--- config.mk ---
export PLATFORM = asap7
export DESIGN_NAME = rv32i_if_stage
export DESIGN_NICKNAME = d
export VERILOG_FILES = /design/src/rtl/rv32i_if_stage.sv
export SDC_FILE = /design/constraint.sdc
export NUM_CORES = 1
export LEC_CHECK = 0
export BUFFER_PORTS_ARGS = -buffer_cell BUFx4_ASAP7_75t_R
export CORE_MARGIN = 2
export CORE_UTILIZATION = 52
export CORNER = BC
export DETAILED_ROUTE_END_ITERATION = 8
export PLACE_DENSITY = 0.86
export SLEW_MARGIN = 20
export SYNTH_ARGS = -nofsm -noshare
export SYNTH_HDL_FRONTEND = slang
export SYNTH_SLANG_ARGS = --single-unit
--- constraint.sdc ---
# times in ps, capacitances in fF
create_clock -name clk -period 340 [get_ports clk]
set_input_delay 0 -clock clk [delete_from_list [all_inputs] [get_ports clk]]
set_output_delay 0 -clock clk [all_outputs]
set_load 1 [all_outputs]
--- src/rtl/rv32i_if_stage.sv ---
// RV32I instruction-fetch stage: owns the fetch PC, one outstanding imem request, single-entry IF/ID register.
// Optional: define RV32I_IF_PERF_CNT_EN to enable the delivered-instruction counter on fetch_count.
module rv32i_if_stage #(
  parameter int unsigned     XLEN     = 32,
  parameter logic [XLEN-1:0] RESET_PC = '0
) (
  input  logic            clk,
  input  logic            rst,
  input  logic            en,
  input  logic            redirect_valid,
  input  logic [XLEN-1:0] redirect_pc,
  output logic            imem_req_valid,
  input  logic            imem_req_ready,
  output logic [XLEN-1:0] imem_req_addr,
  input  logic            imem_rsp_valid,
  input  logic [31:0]     imem_rsp_data,
  output logic            id_valid,
  input  logic            id_ready,
  output logic [XLEN-1:0] id_pc,
  output logic [31:0]     id_instr,
  output logic [31:0]     fetch_count
);

  localparam logic [31:0] NOP_INSTR = 32'h0000_0013;

  typedef enum logic [1:0] {IDLE, REQ, WAIT} state_t;

  state_t          r_state, w_state_next;
  logic [XLEN-1:0] r_pc, w_pc_next;
  logic            r_kill, w_kill_next;
  logic            r_id_valid;
  logic [XLEN-1:0] r_id_pc;
  logic [31:0]     r_id_instr;

  logic w_req_valid;
  logic w_req_fire;
  logic w_id_fire;
  logic w_rsp_load;

  // A request may only go out when the IF/ID register is empty or draining this cycle.
  assign w_id_fire   = r_id_valid & id_ready;
  assign w_req_valid = (r_state == REQ) & en & (~r_id_valid | id_ready);
  assign w_req_fire  = w_req_valid & imem_req_ready;
  assign w_rsp_load  = (r_state == WAIT) & imem_rsp_valid & ~r_kill & ~redirect_valid;

  always_comb begin
    w_state_next = r_state;
    w_pc_next    = r_pc;
    w_kill_next  = r_kill;
    if (redirect_valid) begin
      w_pc_next = redirect_pc & ~(XLEN'(3));
      // Kill only when a request is still in flight after this edge.
      if (((r_state == WAIT) && !imem_rsp_valid) || w_req_fire) begin
        w_kill_next  = 1'b1;
        w_state_next = WAIT;
      end else begin
        w_kill_next  = 1'b0;
        w_state_next = REQ;
      end
    end else begin
      unique case (r_state)
        IDLE: begin
          if (en) w_state_next = REQ;
        end
        REQ: begin
          if (w_req_fire)  w_state_next = WAIT;
          else if (!en)    w_state_next = IDLE;
        end
        WAIT: begin
          if (imem_rsp_valid) begin
            w_kill_next  = 1'b0;
            w_state_next = REQ;
            if (!r_kill) w_pc_next = r_pc + XLEN'(4);
          end
        end
        default: w_state_next = IDLE;
      endcase
    end
  end

  always_ff @(posedge clk or posedge rst) begin
    if (rst) begin
      r_state <= IDLE;
      r_pc    <= RESET_PC;
      r_kill  <= 1'b0;
    end else begin
      r_state <= w_state_next;
      r_pc    <= w_pc_next;
      r_kill  <= w_kill_next;
    end
  end

  // IF/ID register: flush on redirect, load on a live response, otherwise drain on handshake.
  always_ff @(posedge clk or posedge rst) begin
    if (rst) begin
      r_id_valid <= 1'b0;
      r_id_pc    <= '0;
      r_id_instr <= NOP_INSTR;
    end else if (redirect_valid) begin
      r_id_valid <= 1'b0;
    end else if (w_rsp_load) begin
      r_id_valid <= 1'b1;
      r_id_pc    <= r_pc;
      r_id_instr <= imem_rsp_data;
    end else if (w_id_fire) begin
      r_id_valid <= 1'b0;
    end
  end

`ifdef RV32I_IF_PERF_CNT_EN
  logic [31:0] r_fetch_count;

  always_ff @(posedge clk or posedge rst) begin
    if (rst)            r_fetch_count <= '0;
    else if (w_id_fire) r_fetch_count <= r_fetch_count + 32'd1;
  end

  assign fetch_count = r_fetch_count;
`else
  assign fetch_count = '0;
`endif

  assign imem_req_valid = w_req_valid;
  assign imem_req_addr  = r_pc;
  assign id_valid       = r_id_valid;
  assign id_pc          = r_id_pc;
  assign id_instr       = r_id_instr;

endmodule
--- asap7_excerpts/config.mk ---
# Excerpt of asap7/config.mk
# A value set with ?= is a default, which the design's own settings replace.
export DONT_USE_CELLS          = *x1p*_ASAP7* *xp*_ASAP7*
export DONT_USE_CELLS          += SDF* ICG*
export IO_PLACER_H             ?= M4
export IO_PLACER_V             ?= M5
export MIN_ROUTING_LAYER       ?= M2
export MIN_CLK_ROUTING_LAYER   ?= M4
export MAX_ROUTING_LAYER       ?= M7
--- asap7_excerpts/tech.lef ---
# Excerpt of asap7/lef/asap7_tech_1x_201209.lef
LAYER M2
  TYPE ROUTING ;
  DIRECTION HORIZONTAL ;
  WIDTH 0.018 ;
  PITCH 0.045 0.036 ;
END M2
LAYER M3
  TYPE ROUTING ;
  DIRECTION VERTICAL ;
  PITCH 0.036 ;
  WIDTH 0.018 ;
END M3
LAYER M4
  TYPE ROUTING ;
  DIRECTION HORIZONTAL ;
  PITCH 0.048 ;
  WIDTH 0.024 ;
END M4
LAYER M5
  TYPE ROUTING ;
  DIRECTION VERTICAL ;
  PITCH 0.048 ;
  WIDTH 0.024 ;
END M5
LAYER M6
  TYPE ROUTING ;
  DIRECTION HORIZONTAL ;
  PITCH 0.064 ;
  WIDTH 0.032 ;
END M6
LAYER M7
  TYPE ROUTING ;
  DIRECTION VERTICAL ;
  PITCH 0.064 ;
  WIDTH 0.032 ;
  TYPE ROUTING ;
  DIRECTION VERTICAL ;
END M7
# Excerpt of asap7/lef/asap7sc7p5t_28_R_1x_220121a.lef
SITE asap7sc7p5t
  CLASS CORE ;
  SIZE 0.054 BY 0.270 ;
END asap7sc7p5t
--- asap7_excerpts/setRC.tcl ---
# Excerpt of asap7/setRC.tcl
# kohm/um and fF/um, for estimates until the routed wires are extracted.
set_layer_rc -layer M2 -resistance 4.62311E-02 -capacitance 1.84542E-01
set_layer_rc -layer M3 -resistance 3.63251E-02 -capacitance 1.53955E-01
set_layer_rc -layer M4 -resistance 2.03083E-02 -capacitance 1.89434E-01
set_layer_rc -layer M5 -resistance 1.93005E-02 -capacitance 1.71593E-01
set_layer_rc -layer M6 -resistance 1.18619E-02 -capacitance 1.76146E-01
set_layer_rc -layer M7 -resistance 1.25311E-02 -capacitance 1.47030E-01
set_wire_rc -signal -resistance 3.23151E-02 -capacitance 1.73323E-01
set_wire_rc -clock -resistance 5.13971E-02 -capacitance 1.44549E-01
--- asap7_excerpts/cells.lib ---
/* Excerpt of the cell library that the flow read, with its values unchanged. It holds, for a
   selection of cell families, the type with the most instances after synthesis of the first run. It
   also covers part of the worst setup path after synthesis of the first run. Delay tables are given
   for some arcs of that path. Of an arc's conditions, only those that set its delay on the path are
   kept. All files have the units and conditions of the first. Everything else is left out. */
/* asap7/lib/NLDM/asap7sc7p5t_INVBUF_RVT_FF_nldm_220122.lib.gz */
library (asap7sc7p5t_INVBUF_RVT_FF_nldm_211120) {
  delay_model : table_lookup;
  capacitive_load_unit (1,ff);
  leakage_power_unit : "1pW";
  time_unit : "1ps";
  voltage_unit : "1V";
  nom_temperature : 0;
  nom_voltage : 0.77;
  operating_conditions (PVT_0P77V_0C) {
    process : 1;
    temperature : 0;
    voltage : 0.77;
  }
  cell (BUFx2_ASAP7_75t_R) {
    area : 0.0729;
    leakage_power () {
      value : 86.9786;
    }
    pin (Y) {
      direction : output;
      function : "A";
      max_capacitance : 92.16;
    }
    pin (A) {
      direction : input;
      capacitance : 0.577042;
      rise_capacitance : 0.577042;
      fall_capacitance : 0.576706;
    }
  }
  cell (INVx1_ASAP7_75t_R) {
    area : 0.04374;
    leakage_power () {
      value : 32.6162;
    }
    pin (Y) {
      direction : output;
      function : "!A";
      max_capacitance : 46.08;
    }
    pin (A) {
      direction : input;
      capacitance : 0.683716;
      rise_capacitance : 0.683678;
      fall_capacitance : 0.683716;
    }
  }
}
/* asap7/lib/NLDM/asap7sc7p5t_OA_RVT_FF_nldm_211120.lib.gz */
library (asap7sc7p5t_OA_RVT_FF_nldm_211120) {
  lu_table_template (delay_template_7x7_x1) {
    variable_1 : input_net_transition;
    variable_2 : total_output_net_capacitance;
  }
  cell (OA211x2_ASAP7_75t_R) {
    area : 0.11664;
    pin (Y) {
      direction : output;
      function : "(A1 * B * C) + (A2 * B * C)";
      max_capacitance : 92.16;
      timing () {
        related_pin : "B";
        timing_sense : positive_unate;
        timing_type : combinational;
        when : "(A1 * A2 * C)";
        cell_fall (delay_template_7x7_x1) {
          index_1 ("5, 10, 20, 40, 80, 160, 320");
          index_2 ("1.44, 2.88, 5.76, 11.52, 23.04, 46.08, 92.16");
          values ( \
            "25.5709, 28.4498, 33.0229, 40.6906, 54.6497, 81.6411, 135.344", \
            "27.1545, 30.0301, 34.6137, 42.2793, 56.2518, 83.2508, 136.919", \
            "30.2822, 33.1619, 37.7473, 45.4664, 59.4371, 86.4662, 140.152", \
            "37.2423, 40.0897, 44.6696, 52.339, 66.1468, 93.1346, 146.809", \
            "48.6831, 51.7503, 56.5542, 64.3494, 78.3568, 105.297, 158.872", \
            "65.2794, 68.6959, 73.9071, 82.1731, 96.3258, 123.216, 176.919", \
            "90.0987, 93.9446, 99.7867, 108.586, 123.282, 150.49, 204.032" \
          );
        }
      }
    }
    pin (A1) {
      direction : input;
      capacitance : 0.541166;
      rise_capacitance : 0.536639;
      fall_capacitance : 0.541166;
    }
    pin (A2) {
      direction : input;
      capacitance : 0.570419;
      rise_capacitance : 0.570067;
      fall_capacitance : 0.570419;
    }
    pin (B) {
      direction : input;
      capacitance : 0.437017;
      rise_capacitance : 0.437017;
      fall_capacitance : 0.430291;
    }
    pin (C) {
      direction : input;
      capacitance : 0.447261;
      rise_capacitance : 0.447261;
      fall_capacitance : 0.439142;
    }
  }
  cell (OA21x2_ASAP7_75t_R) {
    area : 0.10206;
    leakage_power () {
      value : 118.393;
    }
    pin (Y) {
      direction : output;
      function : "(A1 * B) + (A2 * B)";
      max_capacitance : 92.16;
    }
    pin (A1) {
      direction : input;
      capacitance : 0.618357;
      rise_capacitance : 0.61012;
      fall_capacitance : 0.618357;
    }
    pin (A2) {
      direction : input;
      capacitance : 0.64849;
      rise_capacitance : 0.64849;
      fall_capacitance : 0.648421;
    }
    pin (B) {
      direction : input;
      capacitance : 0.636321;
      rise_capacitance : 0.636321;
      fall_capacitance : 0.629252;
    }
  }
}
/* asap7/lib/NLDM/asap7sc7p5t_SIMPLE_RVT_FF_nldm_211120.lib.gz */
library (asap7sc7p5t_SIMPLE_RVT_FF_nldm_250407) {
  lu_table_template (delay_template_7x7) {
    variable_1 : input_net_transition;
    variable_2 : total_output_net_capacitance;
  }
  cell (OR3x1_ASAP7_75t_R) {
    area : 0.08748;
    cell_leakage_power : 72.8067;
    leakage_power () {
      value : 72.8067;
    }
    pin (Y) {
      direction : output;
      function : "(A) + (B) + (C)";
      max_capacitance : 46.08;
    }
    pin (A) {
      direction : input;
      capacitance : 0.653695;
      rise_capacitance : 0.653695;
      fall_capacitance : 0.652467;
    }
    pin (B) {
      direction : input;
      capacitance : 0.613187;
      rise_capacitance : 0.60146;
      fall_capacitance : 0.613187;
    }
    pin (C) {
      direction : input;
      capacitance : 0.646268;
      rise_capacitance : 0.633163;
      fall_capacitance : 0.646268;
    }
  }
  cell (OR4x1_ASAP7_75t_R) {
    area : 0.10206;
    pin (Y) {
      direction : output;
      function : "(A) + (B) + (C) + (D)";
      max_capacitance : 46.08;
      timing () {
        related_pin : "D";
        timing_sense : positive_unate;
        timing_type : combinational;
        cell_fall (delay_template_7x7) {
          index_1 ("5, 10, 20, 40, 80, 160, 320");
          index_2 ("0.72, 1.44, 2.88, 5.76, 11.52, 23.04, 46.08");
          values ( \
            "25.4774, 28.3551, 33.0621, 40.9857, 55.1036, 82.0395, 135.341", \
            "26.2724, 29.148, 33.85, 41.7729, 55.8902, 82.8226, 136.125", \
            "27.7786, 30.6621, 35.3639, 43.2724, 57.4055, 84.3501, 137.654", \
            "30.1552, 33.0999, 37.8695, 45.8455, 59.9948, 86.9274, 140.229", \
            "33.5614, 36.5843, 41.473, 49.6212, 63.9987, 91.0379, 144.367", \
            "39.403, 42.5948, 47.7187, 56.1561, 70.6351, 97.8213, 151.307", \
            "50.4451, 53.9127, 59.4377, 68.282, 83.3181, 110.779, 164.325" \
          );
        }
      }
    }
    pin (A) {
      direction : input;
      capacitance : 0.65693;
      rise_capacitance : 0.65693;
      fall_capacitance : 0.65538;
    }
    pin (B) {
      direction : input;
      capacitance : 0.613645;
      rise_capacitance : 0.602144;
      fall_capacitance : 0.613645;
    }
    pin (C) {
      direction : input;
      capacitance : 0.612334;
      rise_capacitance : 0.599666;
      fall_capacitance : 0.612334;
    }
    pin (D) {
      direction : input;
      capacitance : 0.630443;
      rise_capacitance : 0.61667;
      fall_capacitance : 0.630443;
    }
  }
}
/* asap7/lib/NLDM/asap7sc7p5t_SEQ_RVT_FF_nldm_220123.lib */
library (asap7sc7p5t_SEQ_RVT_FF_nldm_220123) {
  lu_table_template (delay_template_7x7) {
    variable_1 : input_net_transition;
    variable_2 : total_output_net_capacitance;
  }
  cell (DFFASRHQNx1_ASAP7_75t_R) {
    area : 0.37908;
    leakage_power () {
      value : 190.671;
    }
    pin (QN) {
      direction : output;
      function : "IQN";
      max_capacitance : 46.08;
      timing () {
        related_pin : "CLK";
        timing_sense : non_unate;
        timing_type : rising_edge;
        cell_fall (delay_template_7x7) {
          index_1 ("5, 10, 20, 40, 80, 160, 320");
          index_2 ("0.72, 1.44, 2.88, 5.76, 11.52, 23.04, 46.08");
          values ( \
            "36.5224, 40.4407, 46.7566, 56.3899, 71.9257, 99.6584, 153.253", \
            "38.0546, 41.9779, 48.2945, 57.9249, 73.4601, 101.169, 154.744", \
            "40.8568, 44.7739, 51.0991, 60.73, 76.2625, 103.966, 157.508", \
            "45.0069, 48.9207, 55.2367, 64.8754, 80.4174, 108.155, 161.747", \
            "50.5199, 54.4289, 60.7485, 70.3828, 85.9414, 113.695, 167.257", \
            "57.7569, 61.6462, 67.9493, 77.5765, 93.1119, 120.851, 174.49", \
            "66.8251, 70.6945, 76.9778, 86.5942, 102.135, 129.85, 183.41" \
          );
        }
      }
    }
    pin (CLK) {
      direction : input;
      capacitance : 0.503152;
      rise_capacitance : 0.503152;
      fall_capacitance : 0.502958;
    }
    pin (D) {
      direction : input;
      capacitance : 0.623429;
      rise_capacitance : 0.623429;
      fall_capacitance : 0.620511;
    }
    pin (RESETN) {
      direction : input;
      capacitance : 0.802909;
      rise_capacitance : 0.802909;
      fall_capacitance : 0.800303;
    }
    pin (SETN) {
      direction : input;
      capacitance : 1.16446;
      rise_capacitance : 1.16211;
      fall_capacitance : 1.16446;
    }
    ff (IQN,IQNN) {
      clear : "!SETN";
      clocked_on : "CLK";
      next_state : "!D";
      preset : "!RESETN";
    }
  }
}
# The excerpt's cells in the synthesized netlist of the first run
# cell_type count total_area_um2
set synth_cell_usage {}
lappend synth_cell_usage {INVx1 98 4.287}
lappend synth_cell_usage {DFFASRHQNx1 96 36.392}
lappend synth_cell_usage {OR3x1 73 6.386}
lappend synth_cell_usage {BUFx2 66 4.811}
lappend synth_cell_usage {OA21x2 65 6.634}
lappend synth_cell_usage {OR4x1 18 1.837}
lappend synth_cell_usage {OA211x2 1 0.117}
lappend synth_cell_usage {{types not in the excerpt (25)} 127 14.055}
lappend synth_cell_usage {{all cells} 544 74.518}

# Worst setup path after synthesis of the first run, arc by arc
# OpenSTA, ideal clock, no wires.
dict set report synth_path_start {
  path_kind {register -> register}
  launch_clk_at_ps 0.0
}
# cell_type pins edge_in_out input_transition_ps fanout load_fF cell_delay_ps t_out_ps
set synth_path_arcs {}
lappend synth_path_arcs {DFFASRHQNx1 {CLK -> QN} {rise -> fall} 0.0 6 4.59 50.9 50.9}
lappend synth_path_arcs {OR4x1 {A -> Y} {fall -> fall} 34.9 2 1.20 31.1 82.0}
lappend synth_path_arcs {OR4x1 {D -> Y} {fall -> fall} 12.9 4 2.91 34.4 116.4}
lappend synth_path_arcs {OR4x1 {D -> Y} {fall -> fall} 21.2 2 1.91 32.4 148.7}
lappend synth_path_arcs {OR4x1 {D -> Y} {fall -> fall} 16.0 1 0.43 26.0 174.8}
lappend synth_path_arcs {OA211x2 {B -> Y} {fall -> fall} 8.8 1 0.62 25.1 199.9}
dict set report synth_path_end {
  arrival_time_ps 199.9
  required_ps 334.1
  slack_ps 134.2
}

==> results of run 1 <==
sequential cells by signal, summed over array words and instances, names as in the netlist:
name,flops
id_valid,1
r_kill,1
imem_req_addr,30
r_state,2
id_instr,32
id_pc,30
how the worst max path moves through the flow:
| stage | from | end | slack (ps) | depth (start not counted) |
|---|---|---|---|---|
| after floorplan | rst | id_instr[0] | 87 | 1 |
| after global placement | r_state[1] | imem_req_addr[30] | 90 | 5 |
| after detailed placement | r_state[1] | id_instr[6] | 87 | 4 |
| after CTS | r_state[1] | imem_req_addr[8] | 78 | 6 |
| after global routing | r_state[1] | id_instr[3] | 61 | 4 |
| final | r_state[1] | id_instr[15] | 64 | 4 |
critical path: cells and delay by family (launching register included):
kind                   cells  cell delay, ps
AND/OR/NAND/NOR            2             111
flip-flops                 1              64
buffers and inverters      1              30
AO/OA/AOI/OAI              1              27
kinds of logic after synthesis:
logic type,count (synthesis)
AOI/OAI and AO/OA,107
xor gates and xnor gates,23
buffers and inverters,167
DFF,96
other,2
and+or+nand+nor,149
repair_timing:
action	in CTS	in global routing
endpoints found under the setup margin	0	0
endpoints found under the hold margin	91	9
resized for setup	0	0
setup buffers	0	0
hold buffers	143	9
report_power, final:
group | switching, W | total, W | internal, W
Clock | 0.000139 | 0.000280 | 0.000141
Sequential | 0.0000604 | 0.000671 | 0.000611
Combinational | 0.000293 | 0.000769 | 0.000476
Yosys cell counts (2+ instances only):
| cell | instances |
|---|---|
| AND2x2_ASAP7_75t_R | 26 |
| AND3x1_ASAP7_75t_R | 4 |
| AO21x1_ASAP7_75t_R | 27 |
| AO21x2_ASAP7_75t_R | 2 |
| AOI211x1_ASAP7_75t_R | 2 |
| BUFx2_ASAP7_75t_R | 66 |
| BUFx6f_ASAP7_75t_R | 2 |
| DFFASRHQNx1_ASAP7_75t_R | 96 |
| INVx1_ASAP7_75t_R | 98 |
| NOR2x1_ASAP7_75t_R | 4 |
| OA21x2_ASAP7_75t_R | 65 |
| OAI21x1_ASAP7_75t_R | 6 |
| OR2x2_ASAP7_75t_R | 8 |
| OR3x1_ASAP7_75t_R | 73 |
| OR4x1_ASAP7_75t_R | 18 |
| OR5x1_ASAP7_75t_R | 10 |
| XNOR2x1_ASAP7_75t_R | 10 |
| XNOR2x2_ASAP7_75t_R | 13 |
cell type report:
class	instances	area, um2
Clock inverter	1	0.0729
Timing Repair Buffer	319	28.2
Inverter	98	4.30
Clock buffer	15	1.92
Sequential cell	96	36.4
Tap cell	86	2.51
Tie cell	132	5.77
Multi-Input combinational cell	279	28.6
Fill cell	646	30.2
layer usage:
| layer | share of wire (%) | vias up | wire [um] | global-route usage (%) |
|---|---|---|---|---|
| M1 | - | 2360 | - | - |
| M6 | 0 | 0 | 0 | 0 |
| M3 | 49 | 579 | 1040 | 20.0 |
| M4 | 13 | 107 | 274 | 3.98 |
| M5 | 5.0 | 0 | 107 | 3.63 |
| M2 | 34 | 3502 | 716 | 21.2 |
| M7 | 0 | - | 0 | 0 |
stage by stage:
step / area (um2) / utilization [%] / worst slack, ps
4_1_cts: 107 / 77.7 / 78.1
3_3_place_gp: 94.7 / 68.7 / 90.2
5_1_grt: 108 / 78.1 / 60.8
3_5_place_dp: 94.7 / 68.7 / 86.7
2_1_floorplan: 80.2 / - / 86.6
6_report: 108 / 78.1 / 63.6
==> results.sh, run 1 <==
export IMPL_max_stage_delay_ps=64
export IMPL_final_layout_size_suffix_gt1_share_pct=48.6
export IMPL_synth_comb_area_leader="simple AND/OR/NAND/NOR gates"
export IMPL_die_area_um2=255
export IMPL_final_setup_skew_ps=3.03
export IMPL_hold_slack_ps=1.48
export IMPL_io_pin_count=201
export IMPL_achievable_frequency_mhz=3620
export IMPL_min_path_type="input pin to asynchronous set/reset pin"
export IMPL_synthArstFlopShare_pct=100
export IMPL_layout_area_overhead_vs_synth_pct=44.6
export IMPL_run_status="completed"
export IMPL_startpoint_type="register"
export IMPL_yosys_area_share_adder_pct=0
export IMPL_synth_ff_type="DFFASRHQNx1_ASAP7_75t_R"
export IMPL_max_clock_path_buffers=2
export IMPL_clock_sinks=96
export IMPL_drt_pass1_iterations=4
export IMPL_synth_seq_area_share_pct=48.8
export IMPL_grt_total_usage_pct=9.97
export IMPL_cts_inserted_buffers=9
export IMPL_critical_path_required_ps=375
export IMPL_globalRouteOverflowTotal=0
export IMPL_timing_critical_path_slowest_stage_cell="DFFASRHQNx1_ASAP7_75t_R"
export IMPL_count_of_final_max_slew_check_failures=0
export IMPL_synthesized_area_fraction_occupied_by_xor_and_xnor_cells_pct=5.15
export IMPL_post_route_drc_count=0
export IMPL_drt_iter0_markers=176
export IMPL_final_instance_count_excl_fill=1026
export IMPL_leakagePower_nw=53.7
export IMPL_worst_pin_slew_ps=186
export IMPL_die_height_um=16.0
export IMPL_initial_core_util_pct=54.0
export IMPL_tritoncts_clock_tree="built"
export IMPL_rr_worst_depth=4
export IMPL_antenna_violating_nets_post_route=0
export IMPL_synth_top_area_share_pct=48.8
export IMPL_period_minus_slack_ps=276
export IMPL_grt_pass1_wl_mm=3.32
export IMPL_cp_arrival_ps=312
export IMPL_final_setup_tns_ps=0
export IMPL_io_buffer_count=162
export IMPL_top_area_cells_in_the_synthesized_netlist="DFFASRHQNx1_ASAP7_75t_R, OA21x2_ASAP7_75t_R, OR3x1_ASAP7_75t_R"
export IMPL_synth_seq_cells=96
export IMPL_cp_cell_sequence="OR3x2 > NOR2x2 > BUFx6f > OA21x2"
export IMPL_cap_violations=0
export IMPL_root_buffer="BUFx4_ASAP7_75t_R"
export IMPL_h_tree_depth=3
export IMPL_maximum_number_of_pins_on_one_net_before_global_route_repair=74
export IMPL_dpl_cell_count=858
export IMPL_worst_r2r_setup_slack_ps=64
export IMPL_fin_crit_sh_pct=81.3
export IMPL_syn_area_per_cell_um2=0.137
export IMPL_nNetsFinal=1006
export IMPL_critical_path_reg2reg_startpoint="r_state[1]"
export IMPL_critical_path_class="register to register"
export IMPL_grt_setup_unrepaired="no"
export IMPL_mostFrequentLayoutCells="BUFx4_ASAP7_75t_R, BUFx2_ASAP7_75t_R, INVx1_ASAP7_75t_R"
export IMPL_synth_cell_types=32
export IMPL_path_max_fanout=40
export IMPL_core_region_area_um2=138
export IMPL_placement_row_count=43
export IMPL_post_dp_hpwl_mm=1.45
export IMPL_route_detailed_wl_per_inst_um=2.08
export IMPL_synth_compound_area_share_pct=14.7
export IMPL_synth_top_area_cell="DFFASRHQNx1_ASAP7_75t_R"
export IMPL_viasPerCell=6.38
export IMPL_die_width_um=16.0
export IMPL_worstReg2RegEnd="id_instr[15]"
export IMPL_vias=6548
export IMPL_global_placer_s_final_weighted_congestion=0.570
export IMPL_antennaDiodeCount=0
export IMPL_powerDensity_nw_per_um2=16000
export IMPL_timing_final_setup_violations=0
export IMPL_yosys_area_share_simple_pct=18.5
export IMPL_worst_voltage_drop_across_the_vdd_grid_uv=6950
export IMPL_endpoint_kind="register"
export IMPL_most_frequent_standard_cell_in_the_layout_excluding_fill_and_tap_cells="BUFx4_ASAP7_75t_R"
export IMPL_number_of_global_route_vias_before_repair=6056
export IMPL_max_slew_margin_pct=41.8
export IMPL_hold_violations=0
export IMPL_mappedNetlistArea_um2=74.5
export IMPL_power_total_w=0.00172
export IMPL_insertion_delay_ps=49
export IMPL_syn_instance_count=544
export IMPL_clk_transition_reported_paths_ps=20
export IMPL_wirelength_mm=2.14
export IMPL_synth_warning_count=1
Power figures use the tool's default switching activity.
==> run 2: changes to the inputs <==
- ABC_AREA: unset -> 1
- CORE_UTILIZATION: 52 -> 53
- PLACE_DENSITY: 0.86 -> 0.87
- clock period: 340 -> 270 ps (I/O delays scaled with it)
==> run 2 against run 1 <==
Net effect:
- die area grew 4.9%
- non-clock buffer count increased by 25
- clock power is 14% higher
- critical path type unchanged
- largest power group unchanged
==> results.sh, run 2 <==
export IMPL_viasPerCell=6.24
export IMPL_wirelength_mm=2.32
export IMPL_core_region_area_um2=149
export IMPL_number_of_global_route_vias_before_repair=6688
export IMPL_hold_violations=0
export IMPL_tritoncts_clock_tree="built"
export IMPL_startpoint_type="register"
export IMPL_synth_top_area_cell="DFFASRHQNx1_ASAP7_75t_R"
export IMPL_period_minus_slack_ps=246
export IMPL_antenna_violating_nets_post_route=0
export IMPL_worst_voltage_drop_across_the_vdd_grid_uv=4580
export IMPL_final_setup_tns_ps=0
export IMPL_final_instance_count_excl_fill=1148
export IMPL_yosys_cell_count_top_type="INVx1_ASAP7_75t_R"
export IMPL_synth_top_area_share_pct=45.0
export IMPL_placement_row_count=45
export IMPL_cp_arrival_ps=283
export IMPL_powerDensity_nw_per_um2=15500
export IMPL_final_setup_skew_ps=3.93
export IMPL_most_frequent_standard_cell_in_the_layout_excluding_fill_and_tap_cells="BUFx2_ASAP7_75t_R"
export IMPL_max_clock_path_buffers=2
export IMPL_grt_setup_unrepaired="no"
export IMPL_root_buffer="BUFx4_ASAP7_75t_R"
export IMPL_vias=7161
export IMPL_grt_pass1_wl_mm=3.56
export IMPL_mostFrequentLayoutCells="BUFx2_ASAP7_75t_R, BUFx4_ASAP7_75t_R, INVx1_ASAP7_75t_R"
export IMPL_synth_seq_cells=96
export IMPL_max_slew_margin_pct=54.0
export IMPL_endpoint_kind="register"
export IMPL_fin_crit_sh_pct=91.3
export IMPL_post_dp_hpwl_mm=1.54
export IMPL_cp_cell_sequence="INVx1 > AND4x1 > NAND2x2 > BUFx6f > OR4x1 > NAND2x1"
export IMPL_layout_area_overhead_vs_synth_pct=43.6
export IMPL_drt_pass1_iterations=4
export IMPL_maximum_number_of_pins_on_one_net_before_global_route_repair=51
export IMPL_synth_cell_types=29
export IMPL_achievable_frequency_mhz=4060
export IMPL_cts_inserted_buffers=9
export IMPL_final_cell_area_excluding_filler_cells_um2=116
export IMPL_cap_violations=0
export IMPL_globalRouteOverflowTotal=0
export IMPL_max_stage_delay_ps=55
export IMPL_syn_area_per_cell_um2=0.128
export IMPL_syn_instance_count=633
export IMPL_worst_pin_slew_ps=147
export IMPL_grt_total_usage_pct=10.4
export IMPL_critical_path_class="register to register"
export IMPL_path_max_fanout=49
export IMPL_dpl_cell_count=958
export IMPL_timing_final_setup_violations=0
export IMPL_clock_sinks=96
export IMPL_finalCoreUtilization_pct=78.0
export IMPL_nNetsFinal=1125
export IMPL_route_detailed_wl_per_inst_um=2.02
export IMPL_h_tree_depth=3
export IMPL_leakagePower_nw=58.2
export IMPL_drt_iter0_markers=204
export IMPL_top_area_cells_in_the_synthesized_netlist="DFFASRHQNx1_ASAP7_75t_R, AO21x1_ASAP7_75t_R, NOR2x1_ASAP7_75t_R"
export IMPL_critical_path_required_ps=307
export IMPL_synth_seq_area_share_pct=45.0
export IMPL_clk_transition_reported_paths_ps=22
export IMPL_count_of_final_max_slew_check_failures=0
export IMPL_io_buffer_count=162
export IMPL_final_layout_size_suffix_gt1_share_pct=38.9
export IMPL_ff_latch_area_um2=36.4
export IMPL_global_placer_s_final_weighted_congestion=0.594
export IMPL_synth_warning_count=1
export IMPL_die_width_um=16.4
export IMPL_insertion_delay_ps=50
export IMPL_synthArstFlopShare_pct=100
export IMPL_post_route_drc_count=0
export IMPL_initial_core_util_pct=54.3
export IMPL_largest_register_ff_count=32
export IMPL_timing_critical_path_slowest_stage_cell="DFFASRHQNx1_ASAP7_75t_R"
export IMPL_mappedNetlistArea_um2=80.9
export IMPL_antennaDiodeCount=0
export IMPL_min_path_type="input pin to register"
export IMPL_run_status="completed"
export IMPL_synth_ff_type="DFFASRHQNx1_ASAP7_75t_R"
export IMPL_io_pin_count=201
export IMPL_die_area_um2=268
export IMPL_die_height_um=16.4
export IMPL_multi_input_logic_area_um2=34.7
export IMPL_placed_area_um2=102
export IMPL_yosys_top_cells_count="INVx1_ASAP7_75t_R, DFFASRHQNx1_ASAP7_75t_R, AO21x1_ASAP7_75t_R"
export IMPL_fillerInstances=695
==> run 2: cell count changes after synthesis, moves of 12 or more <==
cell / delta
AOI21x1_ASAP7_75t_R: +20
INVx1_ASAP7_75t_R: +12
XNOR2x2_ASAP7_75t_R: -13
OR3x1_ASAP7_75t_R: -71
OR4x1_ASAP7_75t_R: -15
AO21x1_ASAP7_75t_R: +54
NOR2x1_ASAP7_75t_R: +70
NAND2x1_ASAP7_75t_R: +45
OAI21x1_ASAP7_75t_R: +16
AND3x1_ASAP7_75t_R: +36
OA21x2_ASAP7_75t_R: -55
==> run 2: final cells by class <==
type / count / area share, %
inverters: 112 / 4.28
multi-input cells: 359 / 29.8
repair buffers: 344 / 25.9
flip-flops and latches: 96 / 31.3
well taps: 90 / 2.26
clock inverters: 3 / 0.251
tie cells: 132 / 4.97
clock buffers: 12 / 1.20
==> run 2: path summary, 6_finish.rpt <==
| kind | cells after the start | slack (ps) | endpoint | start |
|---|---|---|---|---|
| hold / removal | 6 | 2 | imem_req_addr[11] | redirect_pc[11] |
| hold reg to reg | 1 | 40 | id_pc[18] | id_pc[18] |
| setup reg to reg | 6 | 24 | imem_req_addr[19] | r_state[1] |
| min in group asynchronous | 4 | 6 | id_instr[13] | rst |
| setup / recovery | 6 | 24 | imem_req_addr[19] | r_state[1] |
| max in group asynchronous | 5 | 187 | imem_req_addr[17] | rst |
==> run 2: power by group <==
group | total, W | internal, W | switching (W)
registers | 0.000727 | 0.000648 | 0.0000794
logic | 0.000758 | 0.000437 | 0.000321
clock network | 0.000320 | 0.000135 | 0.000185
==> run 2: kinds of logic (layout without fill, tap and decap cells) <==
group           count (synthesis)  after routing  share of synthesized area [%]
compound gates                147            147                           18.5
buf+inv                       176            471                           12.1
flops                          96             96                           45.0
xor+xnor                        4              4                          0.793
simple gates                  208            208                           23.5
other cells                     2            132                          0.108
==> run 2: worst max-delay path: cells and delay by family (launching register included) <==
kind | cells | cell delay (ps)
flip-flops | 1 | 55
buffers and inverters | 2 | 36
AND/OR/NAND/NOR | 4 | 107
==> run 2: stage by stage <==
step                hold slack, ps  setup slack, ps  power, W
floorplan                     1.44             16.6   0.00110
global placement              20.1             57.5   0.00143
detailed placement            20.1             56.7   0.00144
CTS                         0.0565             38.3   0.00180
global route                 0.141             22.1   0.00187
finish                        1.57             23.5   0.00181
==> run 2: layer usage <==
layer | vias to the layer above | routed length, um | global-route usage [%]
M4 | 128 | 313 | 3.99
M3 | 632 | 1140 | 21.9
M6 | 0 | 0 | 0
M1 | 2654 | - | -
M2 | 3747 | 736 | 21.6
M5 | 0 | 125 | 3.24
M7 | - | 0 | 0
==> run 2: repair_timing <==
item,in CTS,in global routing
endpoints found under the hold margin,102,1
setup buffers,0,0
hold buffers,174,1
resized for setup,0,0
==> run 3: changes to the inputs <==
- clock period: 270 -> 252 ps (I/O delays scaled with it)
==> run 3 against run 2 <==
Net effect:
- via count shrank 2.7%
- combinational power grew 6.5%
- final cell count shrank 0.35%
- setup slack lost 14 ps
- global-route usage shrank 0.42 points
- maximum frequency grew 1.8%
- die area is the same
- highest routed layer unchanged
==> results.sh, run 3 (synthesized netlist as in run 2, its figures left out) <==
export IMPL_run_status="completed"
export IMPL_grt_total_usage_pct=9.99
export IMPL_globalRouteOverflowTotal=0
export IMPL_clk_transition_reported_paths_ps=22
export IMPL_cts_repair_timing_setup_buffer_count=0
export IMPL_setup_ws_ps=9.91
export IMPL_timing_critical_path_slowest_stage_cell="DFFASRHQNx1_ASAP7_75t_R"
export IMPL_grt_setup_unrepaired="no"
export IMPL_hold_slack_ps=1.99
export IMPL_postCtsHoldBufs=166
export IMPL_drt_iter0_markers=155
export IMPL_h_tree_depth=3
export IMPL_finalCoreUtilization_pct=78.1
export IMPL_startpoint_type="register"
export IMPL_achievable_frequency_mhz=4130
export IMPL_nNetsFinal=1120
export IMPL_powerDensity_nw_per_um2=17100
export IMPL_tritoncts_clock_tree="built"
export IMPL_worst_voltage_drop_across_the_vdd_grid_uv=5430
export IMPL_endpoint_kind="register"
export IMPL_max_clock_path_buffers=2
export IMPL_antennaDiodeCount=0
export IMPL_critical_path_required_ps=287
export IMPL_final_setup_tns_ps=0
export IMPL_cp_cell_sequence="INVx1 > AND4x1 > NOR2x2 > INVx1 > OAI21x1 > BUFx2 > OAI21x1 > BUFx2"
export IMPL_io_buffer_count=162
export IMPL_root_buffer="BUFx4_ASAP7_75t_R"
export IMPL_insertion_delay_ps=49
export IMPL_final_layout_size_suffix_gt1_share_pct=38.7
export IMPL_worst_path_dominant_cell_family="simple AND/OR/NAND/NOR gates"
export IMPL_leakagePower_nw=58.3
export IMPL_count_of_final_max_slew_check_failures=0
export IMPL_die_height_um=16.4
export IMPL_hold_violations=0
export IMPL_max_stage_delay_ps=55
export IMPL_global_placer_s_final_weighted_congestion=0.586
export IMPL_max_slew_margin_pct=60.5
export IMPL_final_setup_skew_ps=3.91
export IMPL_cts_repair_resized=0
export IMPL_preCtsSetupSlack_ps=35.1
export IMPL_post_dp_hpwl_mm=1.54
export IMPL_route_detailed_wl_per_inst_um=1.95
export IMPL_core_region_area_um2=149
export IMPL_path_max_fanout=17
export IMPL_min_path_type="input pin to register"
export IMPL_clock_sinks=96
export IMPL_die_width_um=16.4
export IMPL_critical_path_class="register to register"
export IMPL_vias=6966
export IMPL_worst_path_buf_inv=4
export IMPL_largest_register_ff_count=32
export IMPL_cts_inserted_buffers=9
export IMPL_fin_crit_sh_pct=96.1
export IMPL_viasPerCell=6.09
export IMPL_cp_arrival_ps=278
export IMPL_post_route_drc_count=0
export IMPL_number_of_global_route_vias_before_repair=6499
export IMPL_die_area_um2=268
export IMPL_grt_pass1_wl_mm=3.42
export IMPL_most_frequent_standard_cell_in_the_layout_excluding_fill_and_tap_cells="BUFx4_ASAP7_75t_R"
export IMPL_cap_violations=0
export IMPL_antenna_violating_nets_post_route=0
export IMPL_period_minus_slack_ps=242
export IMPL_fillerInstances=729
export IMPL_maximum_number_of_pins_on_one_net_before_global_route_repair=42
export IMPL_placement_row_count=45
export IMPL_timing_final_setup_violations=0
export IMPL_mostFrequentLayoutCells="BUFx4_ASAP7_75t_R, BUFx2_ASAP7_75t_R, INVx1_ASAP7_75t_R"
export IMPL_worst_pin_slew_ps=126
export IMPL_io_pin_count=201
export IMPL_initial_core_util_pct=54.3
export IMPL_drt_pass1_iterations=4
export IMPL_wirelength_mm=2.23
export IMPL_layout_area_overhead_vs_synth_pct=43.7
run 3: cell count changes in the layout (fill, tap and decap cells not counted):
| cell | change |
|---|---|
| BUFx3_ASAP7_75t_R | +1 |
| INVx4_ASAP7_75t_R | -1 |
| BUFx8_ASAP7_75t_R | -1 |
| BUFx2_ASAP7_75t_R | -6 |
| INVx3_ASAP7_75t_R | +1 |
| INVx5_ASAP7_75t_R | -1 |
| BUFx12_ASAP7_75t_R | +3 |
run 3: path summary, 6_finish.rpt:
kind,slack [ps],to,cells after the start,from
max in group asynchronous,165,imem_req_addr[6],5,rst
max,10,imem_req_addr[31],8,r_state[1]
min in group asynchronous,6,id_instr[31],4,rst
min,2,imem_req_addr[11],6,redirect_pc[11]
max reg2reg,10,imem_req_addr[31],8,r_state[1]
min reg2reg,40,id_pc[12],1,id_pc[12]
run 3: final cells by class:
class	instances	area [um2]	share of cell area [%]
Sequential cell	96	36.4	31.3
Multi-Input combinational cell	359	34.7	29.8
Timing Repair Buffer	339	29.7	25.6
Tie cell	132	5.77	4.97
Inverter	112	4.97	4.28
Tap cell	90	2.62	2.26
Clock buffer	14	1.92	1.66
Clock inverter	2	0.175	0.151
run 3: power by group:
group / internal, W / switching [W]
clock network: 0.000203 / 0.000195
logic: 0.000468 / 0.000340
registers: 0.000694 / 0.0000855
run 3: metrics by stage:
| stage | area [um2] | power, W | std cells |
|---|---|---|---|
| after floorplan | 86.6 | 0.00118 | 763 |
| after global placement | 102 | 0.00153 | 959 |
| after detailed placement | 102 | 0.00154 | 959 |
| after CTS | 116 | 0.00198 | 1141 |
| after global routing | 116 | 0.00205 | 1144 |
| final | 116 | 0.00198 | 1144 |
run 3: layer usage:
layer | GRT usage, % | routed length (um) | vias up
M1 | - | - | 2645
M6 | 0 | 0 | 0
M5 | 2.92 | 110 | 0
M7 | 0 | 0 | -
M3 | 20.9 | 1090 | 600
M2 | 20.9 | 712 | 3604
M4 | 3.99 | 316 | 117
run 3: worst min-delay path, stage by stage:
cell                 delay [ps]
BUFx2_ASAP7_75t_R            11
BUFx4_ASAP7_75t_R            17
BUFx2_ASAP7_75t_R            13
NAND2x1_ASAP7_75t_R           6
OA21x2_ASAP7_75t_R           13
OAI21x1_ASAP7_75t_R           5
